[src/rtl/multicycle_controller.sv]
// Main control FSM for a multi-cycle MIPS-subset datapath sharing one memory port.
// Outputs are decoded combinationally from state; memory states stall on i_mem_ready.
module multicycle_controller #(
  parameter logic [3:0] ADD_CTRL   = 4'b0010,
  parameter logic [3:0] SUB_CTRL   = 4'b0110,
  parameter logic [5:0] OUT_OPCODE = 6'h3F
) (
  input  logic       i_clk,
  input  logic       i_reset,
  input  logic [5:0] i_opcode,
  input  logic [5:0] i_funct,
  input  logic       i_zero,
  input  logic       i_mem_ready,
  output logic       o_memread,
  output logic       o_memwrite,
  output logic       o_iord,
  output logic       o_irwrite,
  output logic       o_pcen,
  output logic       o_regwrite,
  output logic       o_regdst,
  output logic       o_memtoreg,
  output logic       o_alusrca,
  output logic [1:0] o_alusrcb,
  output logic [1:0] o_pcsrc,
  output logic [3:0] o_aluctrl,
  output logic       o_outwrite,
  output logic       o_illegal,
  output logic [3:0] o_state
);

  typedef enum logic [3:0] {
    S_FETCH   = 4'd0,
    S_DECODE  = 4'd1,
    S_MEMADR  = 4'd2,
    S_MEMRD   = 4'd3,
    S_MEMWB   = 4'd4,
    S_MEMWR   = 4'd5,
    S_RTEX    = 4'd6,
    S_ALUWB   = 4'd7,
    S_BRANCH  = 4'd8,
    S_ADDIEX  = 4'd9,
    S_ADDIWB  = 4'd10,
    S_JUMP    = 4'd11,
    S_OUTPUT  = 4'd12,
    S_ILLEGAL = 4'd15
  } state_t;

  state_t     r_state;
  logic       w_funct_legal;
  logic [3:0] w_funct_ctrl;

  always_comb begin
    w_funct_legal = 1'b1;
    w_funct_ctrl  = ADD_CTRL;
    case (i_funct)
      6'h20:   w_funct_ctrl = ADD_CTRL;
      6'h22:   w_funct_ctrl = SUB_CTRL;
      6'h24:   w_funct_ctrl = 4'b0000;
      6'h25:   w_funct_ctrl = 4'b0001;
      6'h2A:   w_funct_ctrl = 4'b0111;
      default: w_funct_legal = 1'b0;
    endcase
  end

  always_ff @(posedge i_clk) begin
    if (!i_reset) begin
      r_state <= S_FETCH;
    end else begin
      case (r_state)
        S_FETCH:  if (i_mem_ready) r_state <= S_DECODE;
        S_DECODE: begin
          if (i_opcode == 6'h00)
            r_state <= w_funct_legal ? S_RTEX : S_ILLEGAL;
          else if (i_opcode == 6'h23 || i_opcode == 6'h2B)
            r_state <= S_MEMADR;
          else if (i_opcode == 6'h04)
            r_state <= S_BRANCH;
          else if (i_opcode == 6'h08)
            r_state <= S_ADDIEX;
          else if (i_opcode == 6'h02)
            r_state <= S_JUMP;
          else if (i_opcode == OUT_OPCODE)
            r_state <= S_OUTPUT;
          else
            r_state <= S_ILLEGAL;
        end
        S_MEMADR: r_state <= (i_opcode == 6'h23) ? S_MEMRD : S_MEMWR;
        S_MEMRD:  if (i_mem_ready) r_state <= S_MEMWB;
        S_MEMWR:  if (i_mem_ready) r_state <= S_FETCH;
        S_RTEX:   r_state <= S_ALUWB;
        S_ADDIEX: r_state <= S_ADDIWB;
        S_MEMWB, S_ALUWB, S_ADDIWB, S_BRANCH, S_JUMP, S_OUTPUT:
                  r_state <= S_FETCH;
        default:  r_state <= S_ILLEGAL;
      endcase
    end
  end

  // Reset gates every output combinationally so no strobe leaks on the reset cycle.
  always_comb begin
    o_memread  = 1'b0;
    o_memwrite = 1'b0;
    o_iord     = 1'b0;
    o_irwrite  = 1'b0;
    o_pcen     = 1'b0;
    o_regwrite = 1'b0;
    o_regdst   = 1'b0;
    o_memtoreg = 1'b0;
    o_alusrca  = 1'b0;
    o_alusrcb  = 2'b00;
    o_pcsrc    = 2'b00;
    o_aluctrl  = ADD_CTRL;
    o_outwrite = 1'b0;
    o_illegal  = 1'b0;
    if (i_reset) begin
      case (r_state)
        S_FETCH: begin
          o_memread = 1'b1;
          o_alusrcb = 2'b01;
          o_irwrite = i_mem_ready;
          o_pcen    = i_mem_ready;
        end
        S_DECODE: o_alusrcb = 2'b11;
        S_MEMADR: begin
          o_alusrca = 1'b1;
          o_alusrcb = 2'b10;
        end
        S_MEMRD: begin
          o_memread = 1'b1;
          o_iord    = 1'b1;
        end
        S_MEMWB: begin
          o_regwrite = 1'b1;
          o_memtoreg = 1'b1;
        end
        S_MEMWR: begin
          o_memwrite = 1'b1;
          o_iord     = 1'b1;
        end
        S_RTEX: begin
          o_alusrca = 1'b1;
          o_aluctrl = w_funct_ctrl;
        end
        S_ALUWB: begin
          o_regwrite = 1'b1;
          o_regdst   = 1'b1;
        end
        S_BRANCH: begin
          o_alusrca = 1'b1;
          o_aluctrl = SUB_CTRL;
          o_pcsrc   = 2'b01;
          o_pcen    = i_zero;
        end
        S_ADDIEX: begin
          o_alusrca = 1'b1;
          o_alusrcb = 2'b10;
        end
        S_ADDIWB: o_regwrite = 1'b1;
        S_JUMP: begin
          o_pcsrc = 2'b10;
          o_pcen  = 1'b1;
        end
        S_OUTPUT:  o_outwrite = 1'b1;
        S_ILLEGAL: o_illegal  = 1'b1;
        default:   o_illegal  = 1'b1;
      endcase
    end
  end

  assign o_state = r_state;

endmodule

[config.mk]
export PLATFORM = ihp-sg13g2
export DESIGN_NAME = multicycle_controller
export DESIGN_NICKNAME = d
export VERILOG_FILES = /design/src/rtl/multicycle_controller.sv
export SDC_FILE = /design/constraint.sdc
export NUM_CORES = 1
export LEC_CHECK = 0
export ABC_AREA = 1
export BUFFER_PORTS_ARGS = -buffer_cell sg13g2_buf_2
export CORE_AREA = 20 20 83 86
export CTS_BUF_LIST = sg13g2_buf_8 sg13g2_buf_16
export DETAILED_ROUTE_END_ITERATION = 8
export DIE_AREA = 0 0 103 106
export PLACE_DENSITY = 0.58
export SYNTH_ARGS = -nofsm -noshare
export SYNTH_HDL_FRONTEND = slang
export SYNTH_SLANG_ARGS = --single-unit
[constraint.sdc]
create_clock -name i_clk -period 0.8 [get_ports i_clk]
set_input_delay 0.16 -clock i_clk [delete_from_list [all_inputs] [get_ports i_clk]]
set_output_delay 0.16 -clock i_clk [all_outputs]
set_load 0.05 [all_outputs]
[ihp-sg13g2_excerpts/config.mk]
# From ihp-sg13g2/config.mk (excerpt)
# A value set with ?= is a default, which the design's own settings replace.
export DONT_USE_CELLS += \
sg13g2_lgcp_1 \
sg13g2_sighold \
sg13g2_slgcp_1 \
sg13g2_dfrbp_2
export IO_PLACER_V ?= Metal2
export IO_PLACER_H ?= Metal3
export MIN_ROUTING_LAYER    ?= Metal2
export MAX_ROUTING_LAYER    ?= Metal5
[ihp-sg13g2_excerpts/tech.lef]
# From ihp-sg13g2/lef/sg13g2_tech.lef (excerpt)
LAYER Metal1
  TYPE ROUTING ;
  DIRECTION HORIZONTAL ;
  PITCH 0.42 ;
  WIDTH 0.16 ;
END Metal1
LAYER Metal2
  TYPE ROUTING ;
  DIRECTION VERTICAL ;
  PITCH 0.48 ;
  WIDTH 0.20 ;
END Metal2
LAYER Metal3
  TYPE ROUTING ;
  DIRECTION HORIZONTAL ;
  PITCH 0.42 ;
  WIDTH 0.20 ;
END Metal3
LAYER Metal4
  TYPE ROUTING ;
  DIRECTION VERTICAL ;
  PITCH 0.48 ;
  WIDTH 0.20 ;
END Metal4
LAYER Metal5
  TYPE ROUTING ;
  DIRECTION HORIZONTAL ;
  PITCH 0.42 ;
  WIDTH 0.20 ;
END Metal5
# From ihp-sg13g2/lef/sg13g2_stdcell.lef (excerpt)
SITE CoreSite
  CLASS CORE ;
  SIZE 0.48 BY 3.78 ;
END CoreSite
[ihp-sg13g2_excerpts/setRC.tcl]
# From ihp-sg13g2/setRC.tcl (excerpt)
# kohm/um and pF/um, for estimates until the routed wires are extracted.
set_layer_rc -layer Metal2 -resistance 2.53519E-03 -capacitance 1.69121E-04
set_layer_rc -layer Metal3 -resistance 1.54329E-03 -capacitance 1.82832E-04
set_layer_rc -layer Metal4 -resistance 6.31424E-04 -capacitance 1.66454E-04
set_layer_rc -layer Metal5 -resistance 6.84051E-04 -capacitance 8.57431E-05
set_wire_rc -signal -resistance 2.07259E-03 -capacitance 1.73072E-04
set_wire_rc -clock -resistance 2.48603E-03 -capacitance 1.44812E-04
[ihp-sg13g2_excerpts/cells.lib]
/* An excerpt, not the whole library; the values are those that the flow read. It holds, for a
   selection of cell families, the type with the most instances after synthesis (run 1). Some cells
   of the worst setup path after layout (run 1) are included. Delay tables are given for some arcs
   of that path, cut to the rows and columns near its slews and loads. Further tables are examples,
   with their first few index points only. Everything else is left out. */
/* ihp-sg13g2/lib/sg13g2_stdcell_typ_1p20V_25C.lib */
library (sg13g2_stdcell_typ_1p20V_25C) {
  delay_model : table_lookup;
  capacitive_load_unit (1,pf);
  leakage_power_unit : "1pW";
  time_unit : "1ns";
  voltage_unit : "1V";
  nom_temperature : 25;
  nom_voltage : 1.2;
  operating_conditions (sg13g2_stdcell_typ_1p20V_25C) {
    process : 1;
    temperature : 25;
    voltage : 1.2;
  }
  power_lut_template (POWER_7x7ds1) {
    variable_1 : input_transition_time;
    variable_2 : total_output_net_capacitance;
  }
  lu_table_template (TIMING_DELAY_7x7ds1) {
    variable_1 : input_net_transition;
    variable_2 : total_output_net_capacitance;
  }
  cell (sg13g2_buf_8) {
    area : 23.5872;
    pin (X) {
      direction : "output";
      function : "A";
      max_capacitance : 2.4;
      timing () {
        related_pin : "A";
        timing_sense : positive_unate;
        timing_type : combinational;
        cell_fall (TIMING_DELAY_7x7ds1) {
          index_1 ("0.0186, 0.0966, 0.174");
          index_2 ("0.001, 0.1872");
          values ( \
            "0.0630408, 0.128584", \
            "0.100198, 0.166951", \
            "0.124937, 0.193854" \
          );
        }
      }
    }
    pin (A) {
      direction : "input";
      capacitance : 0.00856578;
    }
  }
  cell (sg13g2_dfrbpq_2) {
    area : 50.8032;
    pin (Q) {
      direction : "output";
      function : "IQ";
      max_capacitance : 0.6;
      timing () {
        related_pin : "CLK";
        timing_sense : non_unate;
        timing_type : rising_edge;
        cell_fall (TIMING_DELAY_7x7ds1) {
          index_1 ("0.0186, 0.0966");
          index_2 ("0.001, 0.0468");
          values ( \
            "0.166796, 0.229169", \
            "0.204373, 0.266674" \
          );
        }
      }
    }
    pin (CLK) {
      direction : "input";
      capacitance : 0.00277906;
    }
    pin (D) {
      direction : "input";
      capacitance : 0.00142328;
    }
    pin (RESET_B) {
      direction : "input";
      capacitance : 0.00513072;
    }
    ff (IQ,IQN) {
      clear : "RESET_B'";
      clocked_on : "CLK";
      next_state : "D";
    }
  }
  cell (sg13g2_inv_1) {
    area : 5.4432;
    cell_leakage_power : 63.0032;
    pin (Y) {
      direction : "output";
      function : "!(A)";
      max_capacitance : 0.3;
    }
    pin (A) {
      direction : "input";
      capacitance : 0.00286745;
    }
  }
  cell (sg13g2_nand2_2) {
    area : 10.8864;
    pin (Y) {
      direction : "output";
      function : "!(A*B)";
      max_capacitance : 0.6;
      timing () {
        related_pin : "A";
        timing_sense : negative_unate;
        timing_type : combinational;
        cell_fall (TIMING_DELAY_7x7ds1) {
          index_1 ("0.0186, 0.0966");
          index_2 ("0.001, 0.0468");
          values ( \
            "0.027759, 0.128487", \
            "0.0486642, 0.169885" \
          );
        }
      }
    }
    pin (A) {
      direction : "input";
      capacitance : 0.00559162;
    }
    pin (B) {
      direction : "input";
      capacitance : 0.00571313;
    }
  }
  cell (sg13g2_nand3_1) {
    area : 9.072;
    cell_leakage_power : 87.1848;
    pin (Y) {
      direction : "output";
      function : "!(A*B*C)";
      max_capacitance : 0.3;
      internal_power () {
        related_pin : "C";
        rise_power (POWER_7x7ds1) {
          index_1 ("0.0186, 0.0966");
          index_2 ("0.001, 0.0234, 0.039");
          values ( \
            "0.00232837, 0.00234017, 0.00230095", \
            "0.00211818, 0.00223454, 0.0022288" \
          );
        }
      }
    }
    pin (A) {
      direction : "input";
      capacitance : 0.00287977;
    }
    pin (B) {
      direction : "input";
      capacitance : 0.00300949;
    }
    pin (C) {
      direction : "input";
      capacitance : 0.00297917;
    }
  }
  cell (sg13g2_nor2_1) {
    area : 7.2576;
    cell_leakage_power : 82.9235;
    pin (Y) {
      direction : "output";
      function : "!(A+B)";
      max_capacitance : 0.3;
      internal_power () {
        related_pin : "B";
        rise_power (POWER_7x7ds1) {
          index_1 ("0.0186, 0.0966");
          index_2 ("0.001, 0.0234");
          values ( \
            "0.00214703, 0.00254861", \
            "0.00206685, 0.00230515" \
          );
        }
      }
    }
    pin (A) {
      direction : "input";
      capacitance : 0.00304068;
    }
    pin (B) {
      direction : "input";
      capacitance : 0.00291906;
    }
  }
  cell (sg13g2_nor3_2) {
    area : 16.3296;
    pin (Y) {
      direction : "output";
      function : "!(A+B+C)";
      max_capacitance : 0.6;
      timing () {
        related_pin : "B";
        timing_sense : negative_unate;
        timing_type : combinational;
        cell_rise (TIMING_DELAY_7x7ds1) {
          index_1 ("0.0186, 0.0966");
          index_2 ("0.001, 0.0468, 0.078");
          values ( \
            "0.0646975, 0.269395, 0.406645", \
            "0.0892436, 0.298488, 0.43628" \
          );
        }
      }
    }
    pin (A) {
      direction : "input";
      capacitance : 0.00575969;
    }
    pin (B) {
      direction : "input";
      capacitance : 0.0057518;
    }
    pin (C) {
      direction : "input";
      capacitance : 0.00557185;
    }
  }
}
# --- The excerpt's cells in the synthesized netlist (run 1) ---
synth_cells_by_type:
  columns: ["cell_type", "n", "total_area_um2"]
  rows:
  - ["nor2_1", 22, 159.7]
  - ["inv_1", 16, 87.1]
  - ["nand3_1", 15, 136.1]
  - ["nand2_2", 2, 21.8]
  - ["buf_8", 1, 23.6]
  - ["types not in the excerpt (19)", 61, 718.5]
  - ["all cells", 117, 1146.7]

# --- Worst setup path after layout (run 1), arc by arc ---
# Extracted parasitics: loads include the wires, and delays are computed at the effective capacitance, not at the whole load.
layout_launch:
  path_kind: "reg2out"
  launch_clk_at_ns: 0.1174
layout_path_arcs:
  columns: ["cell_type", "arc", "edges", "input_wire_delay_ns", "input_transition_ns", "load_cap_pF", "arc_delay_ns", "out_arrival_ns"]
  rows:
  - ["dfrbpq_2", "CLK -> Q", "rise -> fall", 0.0000, 0.0184, 0.0448, 0.2257, 0.3431]
  - ["buf_8", "A -> X", "fall -> fall", 0.0005, 0.0815, 0.0282, 0.1026, 0.4462]
  - ["nor2_2", "B -> Y", "fall -> rise", 0.0004, 0.0275, 0.0107, 0.0636, 0.5101]
  - ["nand2_2", "A -> Y", "rise -> fall", 0.0001, 0.0608, 0.0187, 0.0820, 0.5923]
  - ["nor3_2", "B -> Y", "fall -> rise", 0.0003, 0.0710, 0.0125, 0.1333, 0.7259]
  - ["nand2b_1", "A_N -> Y", "rise -> rise", 0.0000, 0.1132, 0.0099, 0.1163, 0.8422]
  - ["buf_8", "A -> X", "rise -> rise", 0.0001, 0.0582, 0.0545, 0.0955, 0.9378]
layout_capture:
  arrival_ns: 0.9393
  required_ns: 0.6400
  slack_ns: -0.2993

==> Implementation_results.wiki, run 1 <==
{| class="wikitable"
! Metric !! Value
|-
| Result of the run || finished, violations left
|-
| Violations in the final reports || negative setup slack
|-
| Overflow left after global routing || 0
|-
| Via count of the first global-routing pass || 1177
|-
| Worst Path Buf+Inv || 2
|-
| Share of cell area taken by muxes after synthesis || 0%
|-
| Critical Path End Type || output pin
|-
| Leakage Power || 98.6 nW
|-
| N_diodes || 0
|-
| Initial antenna violation count || 0
|-
| Ratio of final minimum period to clock period || 137%
|-
| Sw Pwr || 0.00141 W
|-
| DPL Wire Length || 3.47 mm
|-
| TAP cells || 0
|-
| Portion of synthesized cell area occupied by the leading cell type || 17.1%
|-
| Maximum level of the CTS H-tree || 1
|-
| Slew Limit Headroom || 92.9%
|-
| Number of clock buffers inserted by TritonCTS || 3
|-
| Hold slack final || 0.362 ns
|-
| Worst setup slack after layout || -0.299 ns
|-
| Synth top cells by count || nor2_1 (22), inv_1 (16), nand3_1 (15), nand2_1 (10), a21oi_1 (9)
|-
| Top delay family on crit path || simple AND/OR/NAND/NOR gates
|-
| Register bit count reported by yosys || 4
|-
| Wire length after detailed routing || 4.59 mm
|-
| Final critical delay including setup and external delays || 1.10 ns
|-
| Largest family of logic cells by synthesized area || simple AND/OR/NAND/NOR gates
|-
| Count of hold-fix buffers inserted at cts || 0
|-
| Simple logic cell fraction of the synthesized area || 54.7%
|-
| I/O pin count || 39
|-
| Count of max-cap constraint violations || 0
|-
| Largest vdd supply drop || 8880 uV
|-
| Routed Antenna Nets || 0
|-
| Detailed router's first-iteration violation count || 88
|-
| Final Core Density || 68.9%
|-
| Total number of nets in the final design || 254
|-
| CTS tree || done
|-
| Highest cell delay on the worst timing path || 0.23 ns
|-
| Final estimated routing congestion in global placement || 0.531
|-
| Final setup vio count || 22
|-
| Share of post-route cells with drive strength above 1 || 43.2%
|-
| First drt pass iteration count || 4
|-
| Hold Fails Final Rpt || 0
|-
| Leading register cell type out of synthesis || dfrbpq_1
|-
| CP arrival || 0.94 ns
|-
| Die W || 103 um
|-
| Design internal power || 0.00167 W
|-
| Compound-cell area share of the yosys netlist || 12.8%
|-
| Number of sinks handled by clock tree synthesis || 4
|-
| DR vias || 1126
|-
| Cells after synthesis || 117
|-
| Crit path cell chain || buf_8 -> nor2_2 -> nand2_2 -> nor3_2 -> nand2b_1 -> buf_8
|-
| Sequential fraction of the synthesis area || 17.1%
|-
| Clock network fraction of total power || 11.4%
|-
| Height of the chip || 106 um
|-
| Count of different cell masters after synthesis || 24
|-
| FMAX || 910 MHz
|-
| First-pass GRT wire length || 7.17 mm
|-
| Type of the most critical hold path || primary input to register
|-
| Number of max-fanout violations in the final report || 0
|-
| Average cell area after synthesis || 9.80 um2
|-
| Largest driver fanout on the critical path || 4
|-
| RSZ-0062 raised after global routing || true
|-
| Critical-path top delay cell || dfrbpq_2
|-
| Die Footprint || 10900 um2
|-
| Maximum number of pins on one net before global-route repair || 7
|-
| Parity-gate share of the synthesized area counting xor and xnor cells || 0%
|-
| Share of total power in combinational logic || 73.1%
|-
| Fillcell total || 199
|-
| Drc violations || 0
|-
| Slew @ Worst Pin || 0.178 ns
|-
| Share of power burned in registers || 15.5%
|-
| Main area contributors after synthesis || dfrbpq_1 (17%), nor2_1 (14%), nand3_1 (12%)
|-
| Worst Clk Skew || 0.000767 ns
|-
| Clk Latency, worst-skew pair || 0.12 ns
|-
| Flip-flop count of the largest register, all copies and words added || 4
|-
| Cell type with the highest occurrence count on the critical path || buf_8
|-
| Count leader, synth || nor2_1
|-
| Critical path class || register to output pin
|-
| Final max-slew violation count || 0
|-
| Master cell of the clock root buffer || buf_8
|-
| Core region area || 3770 um2
|-
| Crit start category || register
|-
| Post-synthesis to final-layout area growth || 127%
|-
| Clk pin slew, worst setup/hold paths || 0.02 ns
|-
| Vias/cell || 4.77
|-
| Power per unit of standard cell area || 1180 nW/um2
|-
| Initial cell density of the core || 30.4%
|-
| Final-layout setup total negative slack || -5.50 ns
|-
| Rows || 16
|-
| Switching part of the total || 45.9%
|-
| Buffers added on ports || 37
|-
| Gr usage total || 5.90%
|-
| Post-detailed-route wirelength per cell || 19.5 um
|-
| Mapped Area || 1150 um2
|-
| Crit path required time || 0.64 ns
|-
| Bufs on Longest Clock Path || 2
|-
| Cell accounting for the most synthesized area || dfrbpq_1
|-
| Synthesis warning total || 1
|}
power by group through the flow:
stage	clock, W	combinational (W)	sequential, W
6_report	0.000351	0.00225	0.000478
5_1_grt	0.000374	0.00240	0.000483
4_1_cts	0.000357	0.00214	0.000470
3_5_place_dp	0	0.00165	0.000476
3_3_place_gp	0	0.00163	0.000474
2_1_floorplan	0	0.000913	0.000596
final timing paths:
kind          startpoint         end  slack (ns)  cells past startpoint
max           o_state[0]      o_pcen       -0.30                      6
min reg2reg   o_state[1]  o_state[1]        0.49                      3
min          i_mem_ready  o_state[0]        0.36                      4
max reg2reg   o_state[2]  o_state[2]       -0.27                      8
layer usage:
metal	vias to the layer above	GRT usage, %	wire (um)
Metal5	-	0	0
Metal4	0	0.414	175
Metal3	33	7.87	1740
Metal2	472	16.7	2680
Metal1	621	-	-
cell families (layout without fill, tap and decap cells):
kind of cell	count (synthesis)	after routing
and+or+nand+nor	73	73
buffers and inverters	22	138
AOI/OAI and AO/OA	16	16
DFF	4	4
other	2	5
area by class of cell:
type,count,area (um2),share of cell area (%)
inverter,19,136,5.23
timing repair buffer,116,1240,47.6
sequential,4,203,7.82
tie,5,36.3,1.40
multi-input combinational,89,916,35.2
clock buffer,3,70.8,2.72
placed cells by master (no fill, tap or decap):
master / Yosys / final
a21oi_2: 0 / 6
buf_1: 2 / 62
buf_8: 1 / 22
nand2_2: 2 / 6
nor2_2: 3 / 11
tiehi: 1 / 4
nand2_1: 10 / 6
nand2b_1: 3 / 3
a22oi_1: 1 / 1
nor2_1: 22 / 14
nor4_2: 0 / 2
nor2b_1: 3 / 3
dfrbpq_2: 0 / 4
nand4_1: 4 / 4
inv_2: 1 / 8
inv_8: 1 / 1
nor3_1: 7 / 1
o21ai_1: 6 / 6
buf_4: 0 / 4
tielo: 1 / 1
buf_2: 0 / 31
a21oi_1: 9 / 3
nand3b_1: 1 / 1
inv_1: 16 / 9
inv_4: 1 / 1
and2_1: 1 / 1
nand3_1: 15 / 15
nor3_2: 0 / 6
through the flow:
stage / std cells / worst slack (ns) / cell area (um2) / total power, W
after global routing: 236 / -0.368 / 2600 / 0.00326
after global placement: 214 / -0.182 / 2020 / 0.00211
after detailed placement: 214 / -0.217 / 2020 / 0.00213
final: 236 / -0.299 / 2600 / 0.00308
after CTS: 233 / -0.307 / 2560 / 0.00297
after floorplan: 120 / -0.596 / 1240 / 0.00151
tightest hold or removal path, cell delays in order:
cell and delay, ns:
buf_2 0.05, inv_1 0.05, a21oi_1 0.09, a21oi_1 0.09
repair_timing:
item,4_1_cts,5_1_grt
gates resized for setup,59,12
pin swaps,19,10
endpoints found under the setup margin,22,23
setup buffers,16,8
Power figures use the tool's default switching activity.
==> inputs of run 2 (changes only) <==
Settings changed: REMOVE_ABC_BUFFERS from default to 1.
==> Implementation_results.wiki, run 2 (synthesis results as in run 1) <==
{| class="wikitable"
! Metric !! Value
|-
| I/O pin count || 39
|-
| Worst Path Buf+Inv || 4
|-
| Drc violations || 0
|-
| RSZ-0062 raised after global routing || true
|-
| Core region area || 3770 um2
|-
| Slew Limit Headroom || 93.9%
|-
| Wire length after detailed routing || 4.63 mm
|-
| Initial cell density of the core || 30.4%
|-
| Leading cell type in the layout, fill and taps excluded || buf_1
|-
| Initial antenna violation count || 0
|-
| Cell type with the highest occurrence count on the critical path || buf_1
|-
| N_diodes || 0
|-
| Final standard cell area without fillers || 2630 um2
|-
| Result of the run || finished, violations left
|-
| Number of sinks handled by clock tree synthesis || 4
|-
| Via count of the first global-routing pass || 1117
|-
| Maximum number of pins on one net before global-route repair || 8
|-
| Clk pin slew, worst setup/hold paths || 0.02 ns
|-
| Detailed router's first-iteration violation count || 84
|-
| Master cell of the clock root buffer || buf_8
|-
| CP arrival || 1.09 ns
|-
| First-pass GRT wire length || 7.13 mm
|-
| Routed Antenna Nets || 0
|-
| Count of max-cap constraint violations || 0
|-
| Height of the chip || 106 um
|-
| TAP cells || 0
|-
| Flip-flop count of the largest register, all copies and words added || 4
|-
| Leakage Power || 97.7 nW
|-
| Placement-stage worst setup slack || -0.272 ns
|-
| Post-detailed-route wirelength per cell || 19.5 um
|-
| Type of the most critical hold path || primary input to register
|-
| Largest vdd supply drop || 18600 uV
|-
| Largest driver fanout on the critical path || 5
|-
| Highest cell delay on the worst timing path || 0.22 ns
|-
| Number of clock buffers inserted by TritonCTS || 3
|-
| Final estimated routing congestion in global placement || 0.560
|-
| Total number of nets in the final design || 255
|-
| Post-synthesis to final-layout area growth || 129%
|-
| Final critical delay including setup and external delays || 1.09 ns
|-
| Instance area after placement || 1900 um2
|-
| Hold Fails Final Rpt || 0
|-
| Maximum level of the CTS H-tree || 1
|-
| Worst setup slack after layout || -0.293 ns
|-
| Power per unit of standard cell area || 1190 nW/um2
|-
| DR vias || 1153
|-
| Critical path class || register to register
|-
| Crit start category || register
|-
| Gr usage total || 5.92%
|-
| Number of max-fanout violations in the final report || 0
|-
| Critical Path End Type || register
|-
| Overflow left after global routing || 0
|-
| Buffers added on ports || 37
|-
| Slew @ Worst Pin || 0.152 ns
|-
| First drt pass iteration count || 4
|-
| Worst Clk Skew || 0.00164 ns
|-
| Violations in the final reports || negative setup slack
|-
| Crit path cell chain || buf_1 -> nor2_2 -> buf_1 -> nor3_2 -> inv_2 -> buf_1 -> nand3_1 -> nand2b_1 -> nor2_2 -> nor2_1
|-
| Critical-path top delay cell || dfrbpq_2
|-
| CTS tree || done
|-
| DPL Wire Length || 3.35 mm
|-
| Die Footprint || 10900 um2
|-
| Top delay family on crit path || simple AND/OR/NAND/NOR gates
|-
| Ratio of final minimum period to clock period || 137%
|-
| Vias/cell || 4.86
|-
| Clk Latency, worst-skew pair || 0.12 ns
|-
| Count of hold-fix buffers inserted at cts || 0
|-
| Share of post-route cells with drive strength above 1 || 45.6%
|-
| Bufs on Longest Clock Path || 2
|-
| Die W || 103 um
|-
| Most used cells in the layout excluding fill and tap cells || buf_1 (60), buf_2 (34), buf_8 (22), nand3_1 (15), nor2_2 (13)
|-
| Rows || 16
|-
| Crit path required time || 0.80 ns
|-
| FMAX || 915 MHz
|-
| Final max-slew violation count || 0
|-
| Final setup vio count || 22
|-
| Final-layout setup total negative slack || -5.16 ns
|}
run 2: cell types whose count changed in the layout (fill, tap and decap cells not counted), sizes merged:
cell	delta
buf	+1
run 2: final timing paths:
check	slack, ns	cells past startpoint	from	to
hold / removal	0.34	4	i_reset	o_state[1]
setup reg to reg	-0.29	10	o_state[0]	o_state[2]
setup / recovery	-0.29	10	o_state[0]	o_state[2]
hold reg to reg	0.50	4	o_state[0]	o_state[3]
run 2: layer usage:
layer   track usage (%)  up-vias  wire (um)
Metal5                0        -          0
Metal3             7.01       30       1550
Metal2             18.5      500       2990
Metal4                0        0         86
Metal1                -      623          -
run 2: worst reg2reg max path, stage by stage, from the launching register on:
cell and delay [ns]:
dfrbpq_2 0.22, buf_1 0.09, nor2_2 0.06, buf_1 0.09, nor3_2 0.05, inv_2 0.04
buf_1 0.08, nand3_1 0.09, nand2b_1 0.14, nor2_2 0.08, nor2_1 0.03
run 2: metrics by stage:
stage / std cells / hold slack (ns) / utilization (%) / power (W)
2_1_floorplan: 117 / 0.247 / - / 0.00138
4_1_cts: 230 / 0.336 / 66.0 / 0.00281
3_5_place_dp: 214 / 0.459 / 50.4 / 0.00194
3_3_place_gp: 214 / 0.451 / 50.4 / 0.00193
5_1_grt: 237 / 0.362 / 69.6 / 0.00329
6_report: 237 / 0.343 / 69.6 / 0.00313
run 2: cell type report:
type | instances | area (um2)
timing repair buffer | 117 | 1250
fill | 203 | 1150
multi-input combinational | 89 | 933
sequential | 4 | 203
inverter | 19 | 134
clock buffer | 3 | 70.8
tie | 5 | 36.3
run 2: power breakdown:
group | switching [W] | internal (W)
sequential | 0.0000889 | 0.000396
clock | 0.0000764 | 0.000274
combinational | 0.00126 | 0.00103
total | 0.00142 | 0.00170
run 2: what timing repair did:
item	in CTS	in global routing
setup endpoints to repair	25	24
setup buffers	14	8
pin swaps	10	11
resized for setup	78	21
==> inputs of run 3 (changes only) <==
Settings changed: MAX_ROUTING_LAYER from default to Metal4.
==> Implementation_results.wiki, run 3 (synthesis results as in run 1) <==
{| class="wikitable"
! Metric !! Value
|-
| RSZ-0062 raised after global routing || true
|-
| Crit path cell chain || buf_1 -> nor2_2 -> nand2_2 -> buf_1 -> nand3_1 -> nand2_2 -> o21ai_1 -> a21oi_2
|-
| Number of max-fanout violations in the final report || 0
|-
| Worst setup slack after layout || -0.337 ns
|-
| Final estimated routing congestion in global placement || 0.698
|-
| Die Footprint || 10900 um2
|-
| Share of power burned in registers || 15.1%
|-
| Sw Pwr || 0.00148 W
|-
| Final setup vio count || 23
|-
| Number of sinks handled by clock tree synthesis || 4
|-
| Leakage Power || 94.9 nW
|-
| Share of total power in combinational logic || 73.8%
|-
| Fillcell total || 196
|-
| Maximum level of the CTS H-tree || 1
|-
| Clock network fraction of total power || 11.0%
|-
| Worst Clk Skew || 0.00128 ns
|-
| Buffers added on ports || 37
|-
| Final-layout setup total negative slack || -5.85 ns
|-
| Violations in the final reports || negative setup slack
|-
| Maximum number of pins on one net before global-route repair || 8
|-
| Critical Path End Type || register
|-
| Clk Latency, worst-skew pair || 0.12 ns
|-
| Core region area || 3770 um2
|-
| First drt pass iteration count || 4
|-
| Final critical delay including setup and external delays || 1.14 ns
|-
| Overflow left after global routing || 0
|-
| Drc violations || 0
|-
| Number of clock buffers inserted by TritonCTS || 3
|-
| Critical-path top delay cell || dfrbpq_2
|-
| DPL Wire Length || 3.35 mm
|-
| Switching part of the total || 46.3%
|-
| I/O pin count || 39
|-
| Count of max-cap constraint violations || 0
|-
| Crit path required time || 0.79 ns
|-
| Largest vdd supply drop || 12500 uV
|-
| FMAX || 879 MHz
|-
| Flip-flop count of the largest register, all copies and words added || 4
|-
| Wire length after detailed routing || 5.01 mm
|-
| Highest cell delay on the worst timing path || 0.21 ns
|-
| TAP cells || 0
|-
| Non-filler cells, final || 242
|-
| Register Area || 203 um2
|-
| Result of the run || finished, violations left
|-
| Final max-slew violation count || 0
|-
| Die W || 103 um
|-
| Final Core Density || 71.1%
|-
| CP arrival || 1.13 ns
|-
| Share of post-route cells with drive strength above 1 || 45.9%
|-
| N_diodes || 0
|-
| CTS tree || done
|-
| Height of the chip || 106 um
|-
| Master cell of the clock root buffer || buf_8
|-
| Ratio of final minimum period to clock period || 142%
|-
| Post-detailed-route wirelength per cell || 20.7 um
|-
| Vias/cell || 5.01
|-
| Most used cells in the layout excluding fill and tap cells || buf_1 (64), buf_2 (35), buf_8 (23), nand3_1 (15), nor2_2 (13)
|-
| Post-synthesis to final-layout area growth || 134%
|-
| Design internal power || 0.00171 W
|-
| Clk pin slew, worst setup/hold paths || 0.02 ns
|-
| DR vias || 1213
|-
| Type of the most critical hold path || primary input to register
|-
| Critical path class || register to register
|-
| Gr usage total || 8.30%
|-
| Detailed router's first-iteration violation count || 105
|-
| Bufs on Longest Clock Path || 2
|-
| Routed Antenna Nets || 0
|-
| Cells after DPL || 214
|-
| Placement-stage worst setup slack || -0.272 ns
|-
| Total number of nets in the final design || 260
|-
| Largest driver fanout on the critical path || 6
|-
| Count of hold-fix buffers inserted at cts || 0
|-
| Slew @ Worst Pin || 0.152 ns
|-
| Power per unit of standard cell area || 1190 nW/um2
|-
| Area of the multi-input gates || 938 um2
|-
| Leading cell type in the layout, fill and taps excluded || buf_1
|-
| Initial cell density of the core || 30.4%
|-
| Crit start category || register
|-
| Rows || 16
|-
| Hold Fails Final Rpt || 0
|-
| First-pass GRT wire length || 7.12 mm
|-
| Slew Limit Headroom || 93.9%
|-
| Via count of the first global-routing pass || 1128
|-
| Initial antenna violation count || 0
|}
## run 3: per-layer routing
metal / vias up / routed length, um / GRT usage [%]
Metal1: 632 / - / -
Metal5: - / 0 / -
Metal4: 0 / 347 / 0
Metal3: 59 / 1730 / 7.04
Metal2: 522 / 2940 / 18.3
## run 3: critical path: cells and delay by family (launching register included)
family          cells  cell delay (ns)
simple gates        4             0.39
buf+inv             2             0.21
flops               1             0.21
compound gates      2             0.21
## run 3: path summary, 6_finish.rpt
| check | from | to | slack, ns | cells past startpoint |
|---|---|---|---|---|
| hold reg to reg | o_state[0] | o_state[3] | 0.51 | 4 |
| setup reg to reg | o_state[1] | o_state[0] | -0.34 | 8 |
| hold / removal | i_reset | o_state[1] | 0.33 | 4 |
| setup / recovery | o_state[1] | o_state[0] | -0.34 | 8 |
## run 3: layout make-up
class / instances / area share [%]
Timing Repair Buffer: 122 / 48.4
Sequential cell: 4 / 7.58
Clock buffer: 3 / 2.64
Inverter: 19 / 5.07
Tie cell: 5 / 1.35
Multi-Input combinational cell: 89 / 35.0
## run 3: power by group through the flow
stage	logic [W]	registers (W)	clock network [W]
final	0.00236	0.000484	0.000352
after global routing	0.00251	0.000491	0.000367
after CTS	0.00197	0.000490	0.000351
after detailed placement	0.00147	0.000473	0
after global placement	0.00146	0.000470	0
after floorplan	0.000785	0.000592	0
## run 3: metrics by stage
step	hold WS [ns]	cell area [um2]	total power, W
after global routing	0.360	2680	0.00337
after floorplan	0.247	1130	0.00138
after CTS	0.336	2490	0.00281
after detailed placement	0.459	1900	0.00194
final	0.333	2680	0.00319
after global placement	0.451	1900	0.00193
## run 3: timing repair
| action | CTS | global route |
|---|---|---|
| cloned | 0 | 0 |
| setup buffers | 14 | 13 |
| pin swaps | 10 | 18 |
| setup endpoints to repair | 25 | 24 |
| gates resized for setup | 78 | 25 |
| endpoints found under the hold margin | 0 | 0 |
